This run uses the ASAP7 PDK with modified .lib files. The gates' delay, capacitance and power values were changed, so the results differ from those of the original ASAP7. The other PDK files (.lef, .gds, wire RC) are unchanged.

## config.mk

```make
export PLATFORM = asap7
export DESIGN_NAME = mul_ctrl_flat
export DESIGN_NICKNAME = d
export VERILOG_FILES = /design/src/rtl/mul_ctrl_if.sv /design/src/rtl/mul_ctrl.sv /design/src/flat_wrapper.sv
export SDC_FILE = /design/constraint.sdc
export NUM_CORES = 1
export LEC_CHECK = 0
export BC_NLDM_LIB_FILES = /design/modified/asap7sc7p5t_AO_RVT_FF_nldm_211120.lib /design/modified/asap7sc7p5t_INVBUF_RVT_FF_nldm_220122.lib /design/modified/asap7sc7p5t_OA_RVT_FF_nldm_211120.lib /design/modified/asap7sc7p5t_SIMPLE_RVT_FF_nldm_211120.lib /design/modified/asap7sc7p5t_SEQ_RVT_FF_nldm_220123.lib
export BUFFER_PORTS_ARGS = -buffer_cell BUFx2_ASAP7_75t_R
export CAP_MARGIN = 30
export CORE_MARGIN = 1.2
export CORE_UTILIZATION = 56
export CORNER = BC
export CTS_BUF_LIST = BUFx2_ASAP7_75t_R
export DETAILED_ROUTE_END_ITERATION = 8
export PLACE_DENSITY = 0.81
export SETUP_SLACK_MARGIN = 20.0
export SYNTH_ARGS = -nofsm -noshare
export SYNTH_HDL_FRONTEND = slang
export SYNTH_SLANG_ARGS = --single-unit
```

## constraint.sdc

```tcl
# times in ps, capacitances in fF
create_clock -name clk -period 200 [get_ports clk]
set_input_delay 30 -clock clk [delete_from_list [all_inputs] [get_ports clk]]
set_output_delay 30 -clock clk [all_outputs]
set_load 0.5 [all_outputs]
```

## src/rtl/mul_ctrl_if.sv

```systemverilog
// Handshake bundle between the repeated-addition multiplier controller and its
// environment: commands in, datapath strobes and status out.
interface mul_ctrl_if #(
    parameter int WIDTH = 16
);
    logic             start;
    logic             abort;
    logic             eqz;
    logic             ld_a;
    logic             ld_b;
    logic             clr_p;
    logic             ld_p;
    logic             dec_b;
    logic             busy;
    logic             done;
    logic [WIDTH-1:0] iter_cnt;

    modport master (
        output start, abort, eqz,
        input  ld_a, ld_b, clr_p, ld_p, dec_b, busy, done, iter_cnt
    );

    modport slave (
        input  start, abort, eqz,
        output ld_a, ld_b, clr_p, ld_p, dec_b, busy, done, iter_cnt
    );
endinterface

```

## src/rtl/mul_ctrl.sv

```systemverilog
// Moore controller for the repeated-addition multiplier: loads A and B, clears P,
// then alternates CHECK/ADD until B reaches zero, counting the ADD cycles.
module mul_ctrl #(
    parameter int WIDTH = 16
) (
    input  logic     clk,
    input  logic     rst_n,
    mul_ctrl_if.slave ctl
);
    localparam logic [2:0] S_IDLE   = 3'd0;
    localparam logic [2:0] S_LOAD_A = 3'd1;
    localparam logic [2:0] S_LOAD_B = 3'd2;
    localparam logic [2:0] S_CHECK  = 3'd3;
    localparam logic [2:0] S_ADD    = 3'd4;
    localparam logic [2:0] S_DONE   = 3'd5;

    localparam logic [WIDTH-1:0] CNT_MAX = '1;

    logic [2:0]       state_q, state_d;
    logic [WIDTH-1:0] iter_cnt_q, iter_cnt_d;

    // Abort wins over every other exit from a busy state; DONE always completes.
    always_comb begin
        state_d = state_q;
        case (state_q)
            S_IDLE:   if (ctl.start) state_d = S_LOAD_A;
            S_LOAD_A: state_d = ctl.abort ? S_IDLE : S_LOAD_B;
            S_LOAD_B: state_d = ctl.abort ? S_IDLE : S_CHECK;
            S_CHECK: begin
                if (ctl.abort)    state_d = S_IDLE;
                else if (ctl.eqz) state_d = S_DONE;
                else              state_d = S_ADD;
            end
            S_ADD:    state_d = ctl.abort ? S_IDLE : S_CHECK;
            S_DONE:   state_d = S_IDLE;
            default:  state_d = S_IDLE;
        endcase
    end

    // The count updates on leaving LOAD_B/ADD whatever the next state is, so an
    // aborted ADD is still counted.
    always_comb begin
        iter_cnt_d = iter_cnt_q;
        if (state_q == S_LOAD_B) begin
            iter_cnt_d = '0;
        end else if (state_q == S_ADD && iter_cnt_q != CNT_MAX) begin
            iter_cnt_d = iter_cnt_q + WIDTH'(1);
        end
    end

    always_ff @(posedge clk or negedge rst_n) begin
        if (!rst_n) begin
            state_q    <= S_IDLE;
            iter_cnt_q <= '0;
        end else begin
            state_q    <= state_d;
            iter_cnt_q <= iter_cnt_d;
        end
    end

    assign ctl.ld_a     = (state_q == S_LOAD_A);
    assign ctl.ld_b     = (state_q == S_LOAD_B);
    assign ctl.clr_p    = (state_q == S_LOAD_B);
    assign ctl.ld_p     = (state_q == S_ADD);
    assign ctl.dec_b    = (state_q == S_ADD);
    assign ctl.done     = (state_q == S_DONE);
    assign ctl.busy     = (state_q != S_IDLE);
    assign ctl.iter_cnt = iter_cnt_q;
endmodule

```

## src/flat_wrapper.sv

```systemverilog
// flat-port wrapper written by rule: the top's interface ports become plain ports
module mul_ctrl_flat 
#(
    parameter int WIDTH = 16
)
  (clk, rst_n, ctl_start, ctl_abort, ctl_eqz, ctl_ld_a, ctl_ld_b, ctl_clr_p, ctl_ld_p, ctl_dec_b, ctl_busy, ctl_done, ctl_iter_cnt);
  mul_ctrl_if #(.WIDTH(WIDTH)) ctl_i ();
  input  logic clk;
  input  logic rst_n;
  input wire logic [$bits(ctl_i.start)-1:0] ctl_start;
  input wire logic [$bits(ctl_i.abort)-1:0] ctl_abort;
  input wire logic [$bits(ctl_i.eqz)-1:0] ctl_eqz;
  output wire logic [$bits(ctl_i.ld_a)-1:0] ctl_ld_a;
  output wire logic [$bits(ctl_i.ld_b)-1:0] ctl_ld_b;
  output wire logic [$bits(ctl_i.clr_p)-1:0] ctl_clr_p;
  output wire logic [$bits(ctl_i.ld_p)-1:0] ctl_ld_p;
  output wire logic [$bits(ctl_i.dec_b)-1:0] ctl_dec_b;
  output wire logic [$bits(ctl_i.busy)-1:0] ctl_busy;
  output wire logic [$bits(ctl_i.done)-1:0] ctl_done;
  output wire logic [$bits(ctl_i.iter_cnt)-1:0] ctl_iter_cnt;
  assign ctl_i.start = ctl_start;
  assign ctl_i.abort = ctl_abort;
  assign ctl_i.eqz = ctl_eqz;
  assign ctl_ld_a = ctl_i.ld_a;
  assign ctl_ld_b = ctl_i.ld_b;
  assign ctl_clr_p = ctl_i.clr_p;
  assign ctl_ld_p = ctl_i.ld_p;
  assign ctl_dec_b = ctl_i.dec_b;
  assign ctl_busy = ctl_i.busy;
  assign ctl_done = ctl_i.done;
  assign ctl_iter_cnt = ctl_i.iter_cnt;
  mul_ctrl #(.WIDTH(WIDTH)) u_core (.clk(clk), .rst_n(rst_n), .ctl(ctl_i));
endmodule
```

## asap7_excerpts/config.mk

```make
# From asap7/config.mk (excerpt)
# A value set with ?= is a default, which the design's own settings replace.
export DONT_USE_CELLS          = *x1p*_ASAP7* *xp*_ASAP7*
export DONT_USE_CELLS          += SDF* ICG*
export IO_PLACER_H             ?= M4
export IO_PLACER_V             ?= M5
export PLACE_DENSITY ?= 0.60
export MIN_ROUTING_LAYER       ?= M2
export MIN_CLK_ROUTING_LAYER   ?= M4
export MAX_ROUTING_LAYER       ?= M7
```

## asap7_excerpts/tech.lef

```lef
# From asap7/lef/asap7_tech_1x_201209.lef (excerpt)
LAYER M1
  TYPE ROUTING ;
  DIRECTION VERTICAL ;
  PITCH 0.036 ;
  WIDTH 0.018 ;
END M1
LAYER M2
  TYPE ROUTING ;
  DIRECTION HORIZONTAL ;
  WIDTH 0.018 ;
  PITCH 0.045 0.036 ;
END M2
LAYER M3
  TYPE ROUTING ;
  DIRECTION VERTICAL ;
  PITCH 0.036 ;
  WIDTH 0.018 ;
END M3
LAYER M4
  TYPE ROUTING ;
  DIRECTION HORIZONTAL ;
  PITCH 0.048 ;
  WIDTH 0.024 ;
END M4
LAYER M5
  TYPE ROUTING ;
  DIRECTION VERTICAL ;
  PITCH 0.048 ;
  WIDTH 0.024 ;
END M5
LAYER M6
  TYPE ROUTING ;
  DIRECTION HORIZONTAL ;
  PITCH 0.064 ;
  WIDTH 0.032 ;
END M6
LAYER M7
  TYPE ROUTING ;
  DIRECTION VERTICAL ;
  PITCH 0.064 ;
  WIDTH 0.032 ;
  TYPE ROUTING ;
  DIRECTION VERTICAL ;
END M7
# From asap7/lef/asap7sc7p5t_28_R_1x_220121a.lef (excerpt)
SITE asap7sc7p5t
  CLASS CORE ;
  SIZE 0.054 BY 0.270 ;
END asap7sc7p5t
```

## asap7_excerpts/setRC.tcl

```tcl
# From asap7/setRC.tcl (excerpt)
# kohm/um and fF/um, for estimates until the routed wires are extracted.
set_layer_rc -layer M2 -resistance 4.62311E-02 -capacitance 1.84542E-01
set_layer_rc -layer M3 -resistance 3.63251E-02 -capacitance 1.53955E-01
set_layer_rc -layer M4 -resistance 2.03083E-02 -capacitance 1.89434E-01
set_layer_rc -layer M5 -resistance 1.93005E-02 -capacitance 1.71593E-01
set_layer_rc -layer M6 -resistance 1.18619E-02 -capacitance 1.76146E-01
set_layer_rc -layer M7 -resistance 1.25311E-02 -capacitance 1.47030E-01
set_wire_rc -signal -resistance 3.23151E-02 -capacitance 1.73323E-01
set_wire_rc -clock -resistance 5.13971E-02 -capacitance 1.44549E-01
```

## asap7_excerpts/modified/cells.lib

```liberty
/* modified .lib: these are not the original PDK's values */
/* Excerpt of the modified library that the flow read. It holds, for a selection of cell families,
   the type with the most instances after synthesis. Some cells of the worst setup path after layout
   are included. Some of that path's arcs have their delay table, with only the index points near
   the path's slews and loads. Where several tables fit an arc's edges, the slowest sets its delay;
   tables that set no delay on this path are left out. Further tables are examples, with their first
   few index points only. Units and nominal conditions, the same in each file, are given once. Other
   cells, attributes and tables are omitted. */
/* /design/modified/asap7sc7p5t_AO_RVT_FF_nldm_211120.lib (modified) */
library (asap7sc7p5t_AO_RVT_FF_nldm_211120) {
  delay_model : table_lookup;
  capacitive_load_unit (1,ff);
  leakage_power_unit : "1pW";
  time_unit : "1ps";
  voltage_unit : "1V";
  input_threshold_pct_fall : 50;
  input_threshold_pct_rise : 50;
  nom_voltage : 0.77;
  output_threshold_pct_fall : 50;
  output_threshold_pct_rise : 50;
  slew_lower_threshold_pct_fall : 10;
  slew_lower_threshold_pct_rise : 10;
  slew_upper_threshold_pct_fall : 90;
  slew_upper_threshold_pct_rise : 90;
  lu_table_template (delay_template_7x7_x1) {
    variable_1 : input_net_transition;
    variable_2 : total_output_net_capacitance;
  }
  cell (AO21x1_ASAP7_75t_R) {
    area : 0.08748;
    leakage_power () {
      value : 124.663;
    }
    pin (Y) {
      direction : output;
      function : "(A1 * A2) + (B)";
      max_capacitance : 46.08;
      timing () {
        related_pin : "B";
        timing_sense : positive_unate;
        timing_type : combinational;
        when : "(!A1 * A2)";
        cell_rise (delay_template_7x7_x1) {
          index_1 ("5, 10");
          index_2 ("0.72, 1.44");
          values ( \
            "6.51609, 7.86095", \
            "7.45403, 8.78119" \
          );
        }
      }
    }
    pin (A1) {
      direction : input;
      capacitance : 0.613808;
      rise_capacitance : 0.613808;
      fall_capacitance : 0.605481;
    }
    pin (A2) {
      direction : input;
      capacitance : 0.627831;
      rise_capacitance : 0.627831;
      fall_capacitance : 0.627661;
    }
    pin (B) {
      direction : input;
      capacitance : 0.628118;
      rise_capacitance : 0.62055;
      fall_capacitance : 0.628118;
    }
  }
}
/* /design/modified/asap7sc7p5t_INVBUF_RVT_FF_nldm_220122.lib (modified) */
library (asap7sc7p5t_INVBUF_RVT_FF_nldm_211120) {
  lu_table_template (delay_template_7x7_x1) {
    variable_1 : input_net_transition;
    variable_2 : total_output_net_capacitance;
  }
  power_lut_template (power_template_7x7_x1) {
    variable_1 : input_transition_time;
    variable_2 : total_output_net_capacitance;
  }
  cell (BUFx2_ASAP7_75t_R) {
    area : 0.0729;
    leakage_power () {
      value : 99.1556;
    }
    pin (Y) {
      direction : output;
      function : "A";
      max_capacitance : 92.16;
    }
    pin (A) {
      direction : input;
      capacitance : 0.709762;
      rise_capacitance : 0.709762;
      fall_capacitance : 0.709348;
    }
  }
  cell (BUFx6f_ASAP7_75t_R) {
    area : 0.1458;
    pin (Y) {
      direction : output;
      function : "A";
      max_capacitance : 184.32;
      timing () {
        related_pin : "A";
        timing_sense : positive_unate;
        timing_type : combinational;
        cell_rise (delay_template_7x7_x1) {
          index_1 ("10, 20, 40");
          index_2 ("2.88, 5.76");
          values ( \
            "10.8419, 12.2785", \
            "12.9968, 14.4501", \
            "15.9491, 17.443" \
          );
        }
      }
    }
    pin (A) {
      direction : input;
      capacitance : 1.63979;
      rise_capacitance : 1.63979;
      fall_capacitance : 1.63543;
    }
  }
  cell (INVx1_ASAP7_75t_R) {
    area : 0.04374;
    leakage_power () {
      value : 38.4871;
    }
    pin (Y) {
      direction : output;
      function : "!A";
      max_capacitance : 46.08;
      timing () {
        related_pin : "A";
        timing_sense : negative_unate;
        timing_type : combinational;
        cell_rise (delay_template_7x7_x1) {
          index_1 ("5, 10, 20");
          index_2 ("0.72, 1.44");
          values ( \
            "3.86104, 5.32916", \
            "4.9598, 6.57931", \
            "6.51475, 8.66595" \
          );
        }
      }
      internal_power () {
        related_pin : "A";
        rise_power (power_template_7x7_x1) {
          index_1 ("5, 10");
          index_2 ("0.72, 1.44, 2.88");
          values ( \
            "0.101474, 0.104509, 0.106999", \
            "0.0977022, 0.0995287, 0.101377" \
          );
        }
      }
    }
    pin (A) {
      direction : input;
      capacitance : 0.74525;
      rise_capacitance : 0.745209;
      fall_capacitance : 0.74525;
    }
  }
}
/* /design/modified/asap7sc7p5t_OA_RVT_FF_nldm_211120.lib (modified) */
library (asap7sc7p5t_OA_RVT_FF_nldm_211120) {
  lu_table_template (delay_template_7x7_x1) {
    variable_1 : input_net_transition;
    variable_2 : total_output_net_capacitance;
  }
  power_lut_template (power_template_7x7_x1) {
    variable_1 : input_transition_time;
    variable_2 : total_output_net_capacitance;
  }
  cell (OAI21x1_ASAP7_75t_R) {
    area : 0.11664;
    leakage_power () {
      value : 163.003;
    }
    pin (Y) {
      direction : output;
      function : "(!A1 * !A2) + (!B)";
      max_capacitance : 46.08;
      timing () {
        related_pin : "A2";
        timing_sense : negative_unate;
        timing_type : combinational;
        cell_rise (delay_template_7x7_x1) {
          index_1 ("10, 20");
          index_2 ("2.88, 5.76, 11.52, 23.04");
          values ( \
            "8.79108, 13.2699, 22.1898, 39.9993", \
            "10.2534, 14.7543, 23.6743, 41.4998" \
          );
        }
      }
      internal_power () {
        related_pin : "B";
        when : "(!A1 * A2)";
        rise_power (power_template_7x7_x1) {
          index_1 ("5, 10, 20");
          index_2 ("0.72, 1.44, 2.88");
          values ( \
            "0.407981, 0.41587, 0.426842", \
            "0.39853, 0.40329, 0.413348", \
            "0.398643, 0.402255, 0.406019" \
          );
        }
      }
    }
    pin (A1) {
      direction : input;
      capacitance : 1.27639;
      rise_capacitance : 1.27639;
      fall_capacitance : 1.26167;
    }
    pin (A2) {
      direction : input;
      capacitance : 1.11129;
      rise_capacitance : 1.10994;
      fall_capacitance : 1.11129;
    }
    pin (B) {
      direction : input;
      capacitance : 1.42026;
      rise_capacitance : 1.41962;
      fall_capacitance : 1.42026;
    }
  }
}
/* /design/modified/asap7sc7p5t_SIMPLE_RVT_FF_nldm_211120.lib (modified) */
library (asap7sc7p5t_SIMPLE_RVT_FF_nldm_250407) {
  lu_table_template (delay_template_7x7) {
    variable_1 : input_net_transition;
    variable_2 : total_output_net_capacitance;
  }
  cell (AND3x1_ASAP7_75t_R) {
    area : 0.08748;
    cell_leakage_power : 90.2752;
    leakage_power () {
      value : 90.2752;
    }
    pin (Y) {
      direction : output;
      function : "(A * B * C)";
      max_capacitance : 46.08;
      timing () {
        related_pin : "C";
        timing_sense : positive_unate;
        timing_type : combinational;
        cell_rise (delay_template_7x7) {
          index_1 ("5, 10");
          index_2 ("0.72, 1.44");
          values ( \
            "13.1935, 15.1993", \
            "13.7091, 15.7113" \
          );
        }
      }
    }
    pin (A) {
      direction : input;
      capacitance : 0.895051;
      rise_capacitance : 0.893818;
      fall_capacitance : 0.895051;
    }
    pin (B) {
      direction : input;
      capacitance : 0.839052;
      rise_capacitance : 0.839052;
      fall_capacitance : 0.823748;
    }
    pin (C) {
      direction : input;
      capacitance : 0.884221;
      rise_capacitance : 0.884221;
      fall_capacitance : 0.867865;
    }
  }
  cell (NAND2x1_ASAP7_75t_R) {
    area : 0.08748;
    cell_leakage_power : 67.181;
    leakage_power () {
      value : 67.181;
    }
    pin (Y) {
      direction : output;
      function : "(!A) + (!B)";
      max_capacitance : 46.08;
      timing () {
        related_pin : "A";
        timing_sense : negative_unate;
        timing_type : combinational;
        cell_rise (delay_template_7x7) {
          index_1 ("5, 10, 20");
          index_2 ("0.72, 1.44, 2.88");
          values ( \
            "6.66925, 8.39119, 11.7384", \
            "8.07882, 9.81105, 13.181", \
            "10.5731, 12.6342, 16.137" \
          );
        }
      }
    }
    pin (A) {
      direction : input;
      capacitance : 1.34872;
      rise_capacitance : 1.34872;
      fall_capacitance : 1.30664;
    }
    pin (B) {
      direction : input;
      capacitance : 1.35069;
      rise_capacitance : 1.34868;
      fall_capacitance : 1.35069;
    }
  }
  cell (NOR2x1_ASAP7_75t_R) {
    area : 0.08748;
    cell_leakage_power : 49.5427;
    leakage_power () {
      value : 49.5427;
    }
    pin (Y) {
      direction : output;
      function : "(!A * !B)";
      max_capacitance : 46.08;
      timing () {
        related_pin : "A";
        timing_sense : negative_unate;
        timing_type : combinational;
        cell_rise (delay_template_7x7) {
          index_1 ("5, 10, 20");
          index_2 ("0.72, 1.44, 2.88");
          values ( \
            "7.20765, 9.21438, 13.1393", \
            "8.5023, 10.5731, 14.5176", \
            "10.1702, 12.6392, 17.0222" \
          );
        }
      }
    }
    pin (A) {
      direction : input;
      capacitance : 1.22017;
      rise_capacitance : 1.17908;
      fall_capacitance : 1.22017;
    }
    pin (B) {
      direction : input;
      capacitance : 1.23669;
      rise_capacitance : 1.23669;
      fall_capacitance : 1.2345;
    }
  }
  cell (OR3x1_ASAP7_75t_R) {
    area : 0.08748;
    cell_leakage_power : 74.9909;
    leakage_power () {
      value : 74.9909;
    }
    pin (Y) {
      direction : output;
      function : "(A) + (B) + (C)";
      max_capacitance : 46.08;
    }
    pin (A) {
      direction : input;
      capacitance : 0.725601;
      rise_capacitance : 0.725601;
      fall_capacitance : 0.724238;
    }
    pin (B) {
      direction : input;
      capacitance : 0.680638;
      rise_capacitance : 0.667621;
      fall_capacitance : 0.680638;
    }
    pin (C) {
      direction : input;
      capacitance : 0.717357;
      rise_capacitance : 0.702811;
      fall_capacitance : 0.717357;
    }
  }
  cell (OR4x2_ASAP7_75t_R) {
    area : 0.11664;
    pin (Y) {
      direction : output;
      function : "(A) + (B) + (C) + (D)";
      max_capacitance : 92.16;
      timing () {
        related_pin : "B";
        timing_sense : positive_unate;
        timing_type : combinational;
        cell_fall (delay_template_7x7) {
          index_1 ("20, 40");
          index_2 ("1.44, 2.88, 5.76, 11.52");
          values ( \
            "30.9668, 34.0407, 38.9709, 47.0499", \
            "35.1345, 38.22, 43.1376, 51.2493" \
          );
        }
      }
    }
    pin (A) {
      direction : input;
      capacitance : 0.729218;
      rise_capacitance : 0.729218;
      fall_capacitance : 0.727944;
    }
    pin (B) {
      direction : input;
      capacitance : 0.681507;
      rise_capacitance : 0.668523;
      fall_capacitance : 0.681507;
    }
    pin (C) {
      direction : input;
      capacitance : 0.678968;
      rise_capacitance : 0.665431;
      fall_capacitance : 0.678968;
    }
    pin (D) {
      direction : input;
      capacitance : 0.698984;
      rise_capacitance : 0.683774;
      fall_capacitance : 0.698984;
    }
  }
  cell (TIEHIx1_ASAP7_75t_R) {
    area : 0.04374;
    cell_leakage_power : 1.427;
    leakage_power () {
      value : 1.427;
    }
    pin (H) {
      direction : output;
      function : "1";
    }
  }
  cell (XNOR2x2_ASAP7_75t_R) {
    area : 0.16038;
    cell_leakage_power : 199.131;
    leakage_power () {
      value : 199.131;
    }
    pin (Y) {
      direction : output;
      function : "(A * B) + (!A * !B)";
      max_capacitance : 92.16;
      timing () {
        related_pin : "A";
        timing_sense : non_unate;
        timing_type : combinational;
        cell_rise (delay_template_7x7) {
          index_1 ("5, 10");
          index_2 ("1.44, 2.88, 5.76");
          values ( \
            "16.1735, 17.9421, 21.1173", \
            "17.0747, 18.8475, 22.0196" \
          );
        }
      }
    }
    pin (A) {
      direction : input;
      capacitance : 1.20129;
      rise_capacitance : 1.19417;
      fall_capacitance : 1.20129;
    }
    pin (B) {
      direction : input;
      capacitance : 1.12592;
      rise_capacitance : 1.12592;
      fall_capacitance : 1.01922;
    }
  }
}
/* /design/modified/asap7sc7p5t_SEQ_RVT_FF_nldm_220123.lib (modified) */
library (asap7sc7p5t_SEQ_RVT_FF_nldm_220123) {
  lu_table_template (delay_template_7x7) {
    variable_1 : input_net_transition;
    variable_2 : total_output_net_capacitance;
  }
  power_lut_template (passive_power_template_7x1) {
    variable_1 : input_transition_time;
  }
  cell (DFFASRHQNx1_ASAP7_75t_R) {
    area : 0.37908;
    leakage_power () {
      value : 217.365;
    }
    pin (QN) {
      direction : output;
      function : "IQN";
      max_capacitance : 46.08;
      timing () {
        related_pin : "CLK";
        timing_sense : non_unate;
        timing_type : rising_edge;
        cell_fall (delay_template_7x7) {
          index_1 ("20, 40");
          index_2 ("1.44, 2.88, 5.76");
          values ( \
            "31.7895, 36.2804, 43.1183", \
            "34.7337, 39.2181, 46.0615" \
          );
        }
      }
    }
    pin (CLK) {
      direction : input;
      capacitance : 0.553467;
      rise_capacitance : 0.553467;
      fall_capacitance : 0.553254;
      internal_power () {
        when : "(!D * !RESETN * !SETN * !QN)";
        rise_power (passive_power_template_7x1) {
          index_1 ("5, 10, 20");
          values ( \
            "0.23415, 0.230762, 0.22748" \
          );
        }
      }
    }
    pin (D) {
      direction : input;
      capacitance : 0.685772;
      rise_capacitance : 0.685772;
      fall_capacitance : 0.682562;
    }
    pin (RESETN) {
      direction : input;
      capacitance : 0.8832;
      rise_capacitance : 0.8832;
      fall_capacitance : 0.880333;
    }
    pin (SETN) {
      direction : input;
      capacitance : 1.28091;
      rise_capacitance : 1.27832;
      fall_capacitance : 1.28091;
    }
    ff (IQN,IQNN) {
      clear : "!SETN";
      clocked_on : "CLK";
      next_state : "!D";
      preset : "!RESETN";
    }
  }
}
```

# results with the modified .lib
Word level (Yosys, flattened, before mapping)
Cells that the tools add are included.
Widths: inputs -> output; s select.
{ "totals": {"reg_bits": 19, "input_bits": 5, "word_cells": 23} }
{ "op_classes": {"n_addsub": 1, "n_eq_ne": 7, "n_mux": 8, "n_reduce_logical": 5} }
{ "ops": {"columns": ["op", "count"], "rows": [
  ["$mux 16", 2],
  ["$add 16x1->16 const B", 1],
  ["$ne 16x16->1 const B", 1],
  ["$pmux 3 s4", 1],
  ["$eq 3x2->1 const B", 2],
  ["$eq 3x3->1 const B", 2],
  ["$mux 3", 2],
  ["$mux 2", 2],
  ["$eq 3x1->1 const B", 1],
  ["$logic_not 3->1", 1],
  ["$reduce_bool 3->1", 1],
  ["$ne 2x2->1 const B", 1],
  ["$reduce_bool 2->1", 1],
  ["$reduce_or 2->1", 1],
  ["$logic_and 1x1->1", 1],
  ["$mux 1", 1]
]} }

Longest topological paths before layout
{ "depth": {"depth_word": 4, "mapped_depth": 7, "depth_no_buf": 5} }

Worst setup path after synthesis
Ideal clock, no wire load.
{ "synth_timing": {"path_kind": "register to register", "from": "register u_core.iter_cnt_q[2], in the netlist u_core.ctl.iter_cnt[2]", "to": "register u_core.iter_cnt_q[4], in the netlist u_core.ctl.iter_cnt[4]", "setup_time_ps": 10.4, "t_arrival_ps": 157.3, "required_ps": 189.6, "path_slack_ps": 32.4, "path_stages_with_launch": 7, "path_buffers": 1, "period_less_slack_ps": 167.6, "cell_sequence": "DFFASRHQNx1 -> OR4x2 -> OR4x2 -> OA21x2 -> BUFx6f -> NAND2x2 -> AND3x2"} }
{ "synth_between": {"elab_chain_cells": 3, "word_cells_on_any_way": 6, "cone_classes": "add/sub: 1; eq/ne: 1; mux: 2; reduce/logical: 2"} }
{ "synth_rtl": {"columns": ["element", "line", "source"], "rows": [
  ["start: declaration", "mul_ctrl.sv:20", "logic [WIDTH-1:0] iter_cnt_q, iter_cnt_d;"],
  ["start signal: assignment", "mul_ctrl.sv:57", "iter_cnt_q <= iter_cnt_d;"],
  ["$add 16x1->16 or $ne 16x16->1 (tied branches)", "mul_ctrl.sv:47, mul_ctrl.sv:46", null],
  ["$mux 16 or $logic_and 1x1->1 (tied branches)", "mul_ctrl.sv:46", "end else if (state_q == S_ADD && iter_cnt_q != CNT_MAX) begin"],
  ["$mux 16 or $reduce_bool 2->1 (tied branches)", null, null]
]} }
Several ways; a longest one is shown, not always the timed one. The select of a mux whose other input is x is not followed.
A chain may end at the register's enable or synchronous reset.

Final worst setup path
{ "layout_timing": {"from": "register u_core.iter_cnt_q[0], in the netlist u_core.ctl.iter_cnt[0]", "to": "register u_core.iter_cnt_q[0], in the netlist u_core.ctl.iter_cnt[0]"} }
Same word-level chain as after synthesis.

Cells and area after synthesis, for the excerpt's cell types
{ "synth_cells_by_type": {"columns": ["cell_type", "count", "area_um2"], "rows": [
  ["INVx1", 22, 0.962],
  ["DFFASRHQNx1", 19, 7.203],
  ["AND3x1", 9, 0.787],
  ["AO21x1", 9, 0.787],
  ["OR3x1", 8, 0.700],
  ["OAI21x1", 7, 0.816],
  ["NAND2x1", 5, 0.437],
  ["BUFx2", 5, 0.364],
  ["NOR2x1", 4, 0.350],
  ["OR4x2", 3, 0.350],
  ["BUFx6f", 2, 0.292],
  ["XNOR2x2", 1, 0.160],
  ["TIEHIx1", 1, 0.044],
  ["types not in the excerpt (17)", 30, 3.368],
  ["total", 125, 16.621]
]} }

Slew, load and delay along the final worst setup path
Extracted parasitics: loads include the wires, and delays are computed at the effective capacitance, not at the whole load.
{ "layout_launch": {"path_kind": "register to register", "launch_clock_arrival_ps": 30.2} }
{ "layout_path_arcs": {"columns": ["cell_type", "pins", "edge_in_out", "wire_delay_in_ps", "input_transition_ps", "load_fF", "cell_delay_ps", "t_out_ps"], "rows": [
  ["DFFASRHQNx1", "CLK -> QN", "rise -> fall", 0.0, 22.5, 3.92, 38.9, 69.1],
  ["OR4x2", "B -> Y", "fall -> fall", 0.4, 23.8, 4.31, 37.0, 106.6],
  ["OR4x2", "C -> Y", "fall -> fall", 0.5, 19.4, 4.20, 36.9, 143.9],
  ["OAI21x1", "A2 -> Y", "fall -> rise", 0.3, 18.9, 7.69, 17.2, 161.4],
  ["BUFx6f", "A -> Y", "rise -> rise", 0.8, 31.7, 3.15, 14.8, 177.0],
  ["AND3x1", "C -> Y", "rise -> rise", 0.2, 6.3, 0.70, 13.3, 190.5],
  ["AO21x1", "B -> Y", "rise -> rise", 0.1, 7.0, 0.75, 6.9, 197.5]
]} }
{ "layout_path_end": {"t_arrival_ps": 197.6, "required_ps": 223.3, "path_slack_ps": 25.7} }

# results with the modified .lib
==> impl_metrics.ini <==
[power_and_ir_drop]
sw_frac_of_total_pct = 49.4
power.internal_w = 0.000172
p_sw_w = 0.000168
peakVddDrop_mv = 6.24
clockPowerShare_pct = 21.6
p_leak_nw = 14.4
power_density_nw_per_um2 = 16100
comb_power_share_pct = 48.9
p_seq_share_pct = 29.4

[critical_path]
worstSetupPathType = reg -> reg
cp_max_fo = 7
r2r_slack_ps = 26
arrival_ps = 198
rr_startpoint = u_core.ctl.iter_cnt[0]
r2r-end = u_core.ctl.iter_cnt[0]
worst_r2r_path_depth = 6
required_ps = 223
startpoint_type = flop
endpoint_kind = flop

[flow_run]
cap_violations = 0

[clocking]
cts.sinks = 19
cts_made_buffers = 3
htree_levels = 1
cts_tree = built
clk_latency_ps = 30
clockBufferDepth = 2
cts_resized = 0
clk_pin_slew_worst_paths_ps = 23
cts_hold_buffers = 0
cts-root-buf = BUFx2

[yosys]
synth_warnings = 1
synth_area_um2 = 16.6
synth-seq-cells = 19
syn_inst = 125
synth_cell_types = 30
yosysSeqAreaShare_pct = 43.3
synth.avg_cell_area_um2 = 0.133

[worst_hold_path]
hold_depth = 2
holdPathEnd = u_core.state_q[0]
min_path_type = in -> reg
hp-start = ctl_eqz

[die]
top_level_ports = 28
die_area_um2 = 61.6
die_h_um = 7.85
rows = 19
core_um2 = 27.7
die_x_um = 7.85
start_util_pct = 60.0

[placed_design]
gp_congestion = 0.496
port-buffer-count = 27
hpwl_um = 244

[routing]
num_vias = 1312
drtIter0Drc = 9
routed_wl_um = 328
avgRoutedWirePerCell_um = 1.53
remaining_drc_errors = 0
final_antenna_net_count = 0
dr.pass1.iters = 2
viasPerCell = 6.10

[sta]
rsz0062_at_grt = no
fin_skew_ps = 2.91
relSlewSlack_pct = 81.8
final_hold_viol_count = 0
setup_viol = 0
period_share_pct = 87.1
period_needed_ps = 174
final.setup.tns_ps = 0
worstMarginPinSlew_ps = 58.4
fmax_mhz = 5740
slew_violations = 0
hold_slack_ps = 8.70

[global_routing]
grt_start_max_net_pins = 20
grt_usage_pct = 6.71
grt_pass1_wl_um = 530
grt_pass1_vias = 1218
grt_overflow = 0

[finish]
syn2layout_area_growth_pct = 26.7
drive_gt1_share_pct = 35.6
insertedDiodeCount = 0
final_net_count = 183

[run_status]
status = finished clean
## critical path: stages, from the launching register on
cell	delay (ps)
DFFASRHQNx1	39
OR4x2	37
OR4x2	37
OAI21x1	17
BUFx6f	15
AND3x1	13
AO21x1	7
## what timing repair did
action | CTS | global route
pin swaps | 1 | 1
setup endpoints to repair | 2 | 4
setup buffers | 3 | 4
## cell families after synthesis
group | count (synthesis) | share of synthesized area (%)
xor+xnor | 2 | 1.93
compound gates | 31 | 20.0
buf+inv | 29 | 9.74
other cells | 1 | 0.263
simple gates | 43 | 24.7
flops | 19 | 43.3
## stage by stage
step | utilization, % | std cells | setup WS [ps] | power [W] | instance area, um2
detailed placement | 72.5 | 204 | 17.1 | 0.000263 | 20.1
finish | 76.0 | 215 | 25.7 | 0.000340 | 21.1
global route | 76.0 | 215 | 22.1 | 0.000357 | 21.1
global placement | 72.5 | 204 | 19.2 | 0.000261 | 20.1
CTS | 74.7 | 211 | 22.8 | 0.000339 | 20.7
floorplan | - | 143 | 32.4 | 0.000230 | 17.4
## state kept, by name (all words and copies together), names as in the netlist
| register | cells |
|---|---|
| u_core.ctl.iter_cnt | 16 |
| u_core.state_q | 3 |
## routing by layer
metal,wire length (um),global-route usage [%],vias up
M1,-,-,504
M2,113,14.0,712
M3,169,13.9,77
M4,32,2.41,19
M5,12,2.40,0
M6,0,0,0
M7,0,0,-
## cells in the final DEF (no fill, tap or decap), types with 2 or more instances in the layout
master,count
BUFx3,9
OR2x2,2
AND2x2,3
OAI21x1,7
AOI21x1,2
INVx1,22
OA21x2,6
NOR2x1,4
OR3x1,8
AND3x1,9
NAND2x1,5
TIEHIx1,19
OR4x1,4
DFFASRHQNx1,19
AO32x1,2
OR4x2,3
BUFx2,31
AO21x1,9
## final cells by class
| class | count | area (um2) |
|---|---|---|
| sequential | 19 | 7.20 |
| inverter | 22 | 0.962 |
| fill | 154 | 6.65 |
| multi-input combinational | 76 | 7.76 |
| timing repair buffer | 37 | 2.90 |
| tie | 19 | 0.831 |
| tap | 38 | 1.11 |
| clock buffer | 4 | 0.292 |
## worst max path at each step
stage	from	end	slack, ps	depth (start not counted)
6_report	u_core.ctl.iter_cnt[0]	u_core.ctl.iter_cnt[0]	26	6
5_1_grt	u_core.ctl.iter_cnt[0]	u_core.ctl.iter_cnt[0]	22	6
4_1_cts	u_core.state_q[2]	ctl_dec_b	23	4
3_5_place_dp	u_core.ctl.iter_cnt[2]	u_core.ctl.iter_cnt[2]	17	5
3_3_place_gp	u_core.ctl.iter_cnt[2]	u_core.ctl.iter_cnt[2]	19	5
2_1_floorplan	u_core.ctl.iter_cnt[2]	u_core.ctl.iter_cnt[4]	32	6
## cells in the mapped netlist
| cell type | count | area, um2 |
|---|---|---|
| AND2x2 | 3 | 0.262 |
| AND3x1 | 9 | 0.787 |
| AND3x2 | 1 | 0.102 |
| AND5x1 | 1 | 0.117 |
| AO21x1 | 9 | 0.787 |
| AO21x2 | 1 | 0.102 |
| AO22x1 | 1 | 0.131 |
| AO32x1 | 2 | 0.233 |
| AOI21x1 | 2 | 0.233 |
| AOI22x1 | 1 | 0.146 |
| BUFx2 | 5 | 0.365 |
| BUFx6f | 2 | 0.292 |
| DFFASRHQNx1 | 19 | 7.20 |
| INVx1 | 22 | 0.962 |
| NAND2x1 | 5 | 0.437 |
| NAND2x2 | 1 | 0.146 |
| NOR2x1 | 4 | 0.350 |
| NOR2x2 | 1 | 0.146 |
| OA211x2 | 1 | 0.117 |
| OA21x2 | 6 | 0.612 |
| OAI21x1 | 7 | 0.816 |
| OAI22x1 | 1 | 0.146 |
| OR2x2 | 2 | 0.175 |
| OR3x1 | 8 | 0.700 |
| OR3x4 | 1 | 0.131 |
| OR4x1 | 4 | 0.408 |
| OR4x2 | 3 | 0.350 |
| TIEHIx1 | 1 | 0.0437 |
| XNOR2x2 | 1 | 0.160 |
| XOR2x2 | 1 | 0.160 |
## power by group through the flow
stage / combinational (W) / clock, W / sequential (W)
finish: 0.000166 / 0.0000735 / 0.000100
global route: 0.000176 / 0.0000796 / 0.000102
CTS: 0.000164 / 0.0000741 / 0.000101
detailed placement: 0.000159 / 0 / 0.000104
global placement: 0.000158 / 0 / 0.000103
floorplan: 0.000141 / 0 / 0.0000896
(Power assumes the default switching activity.)
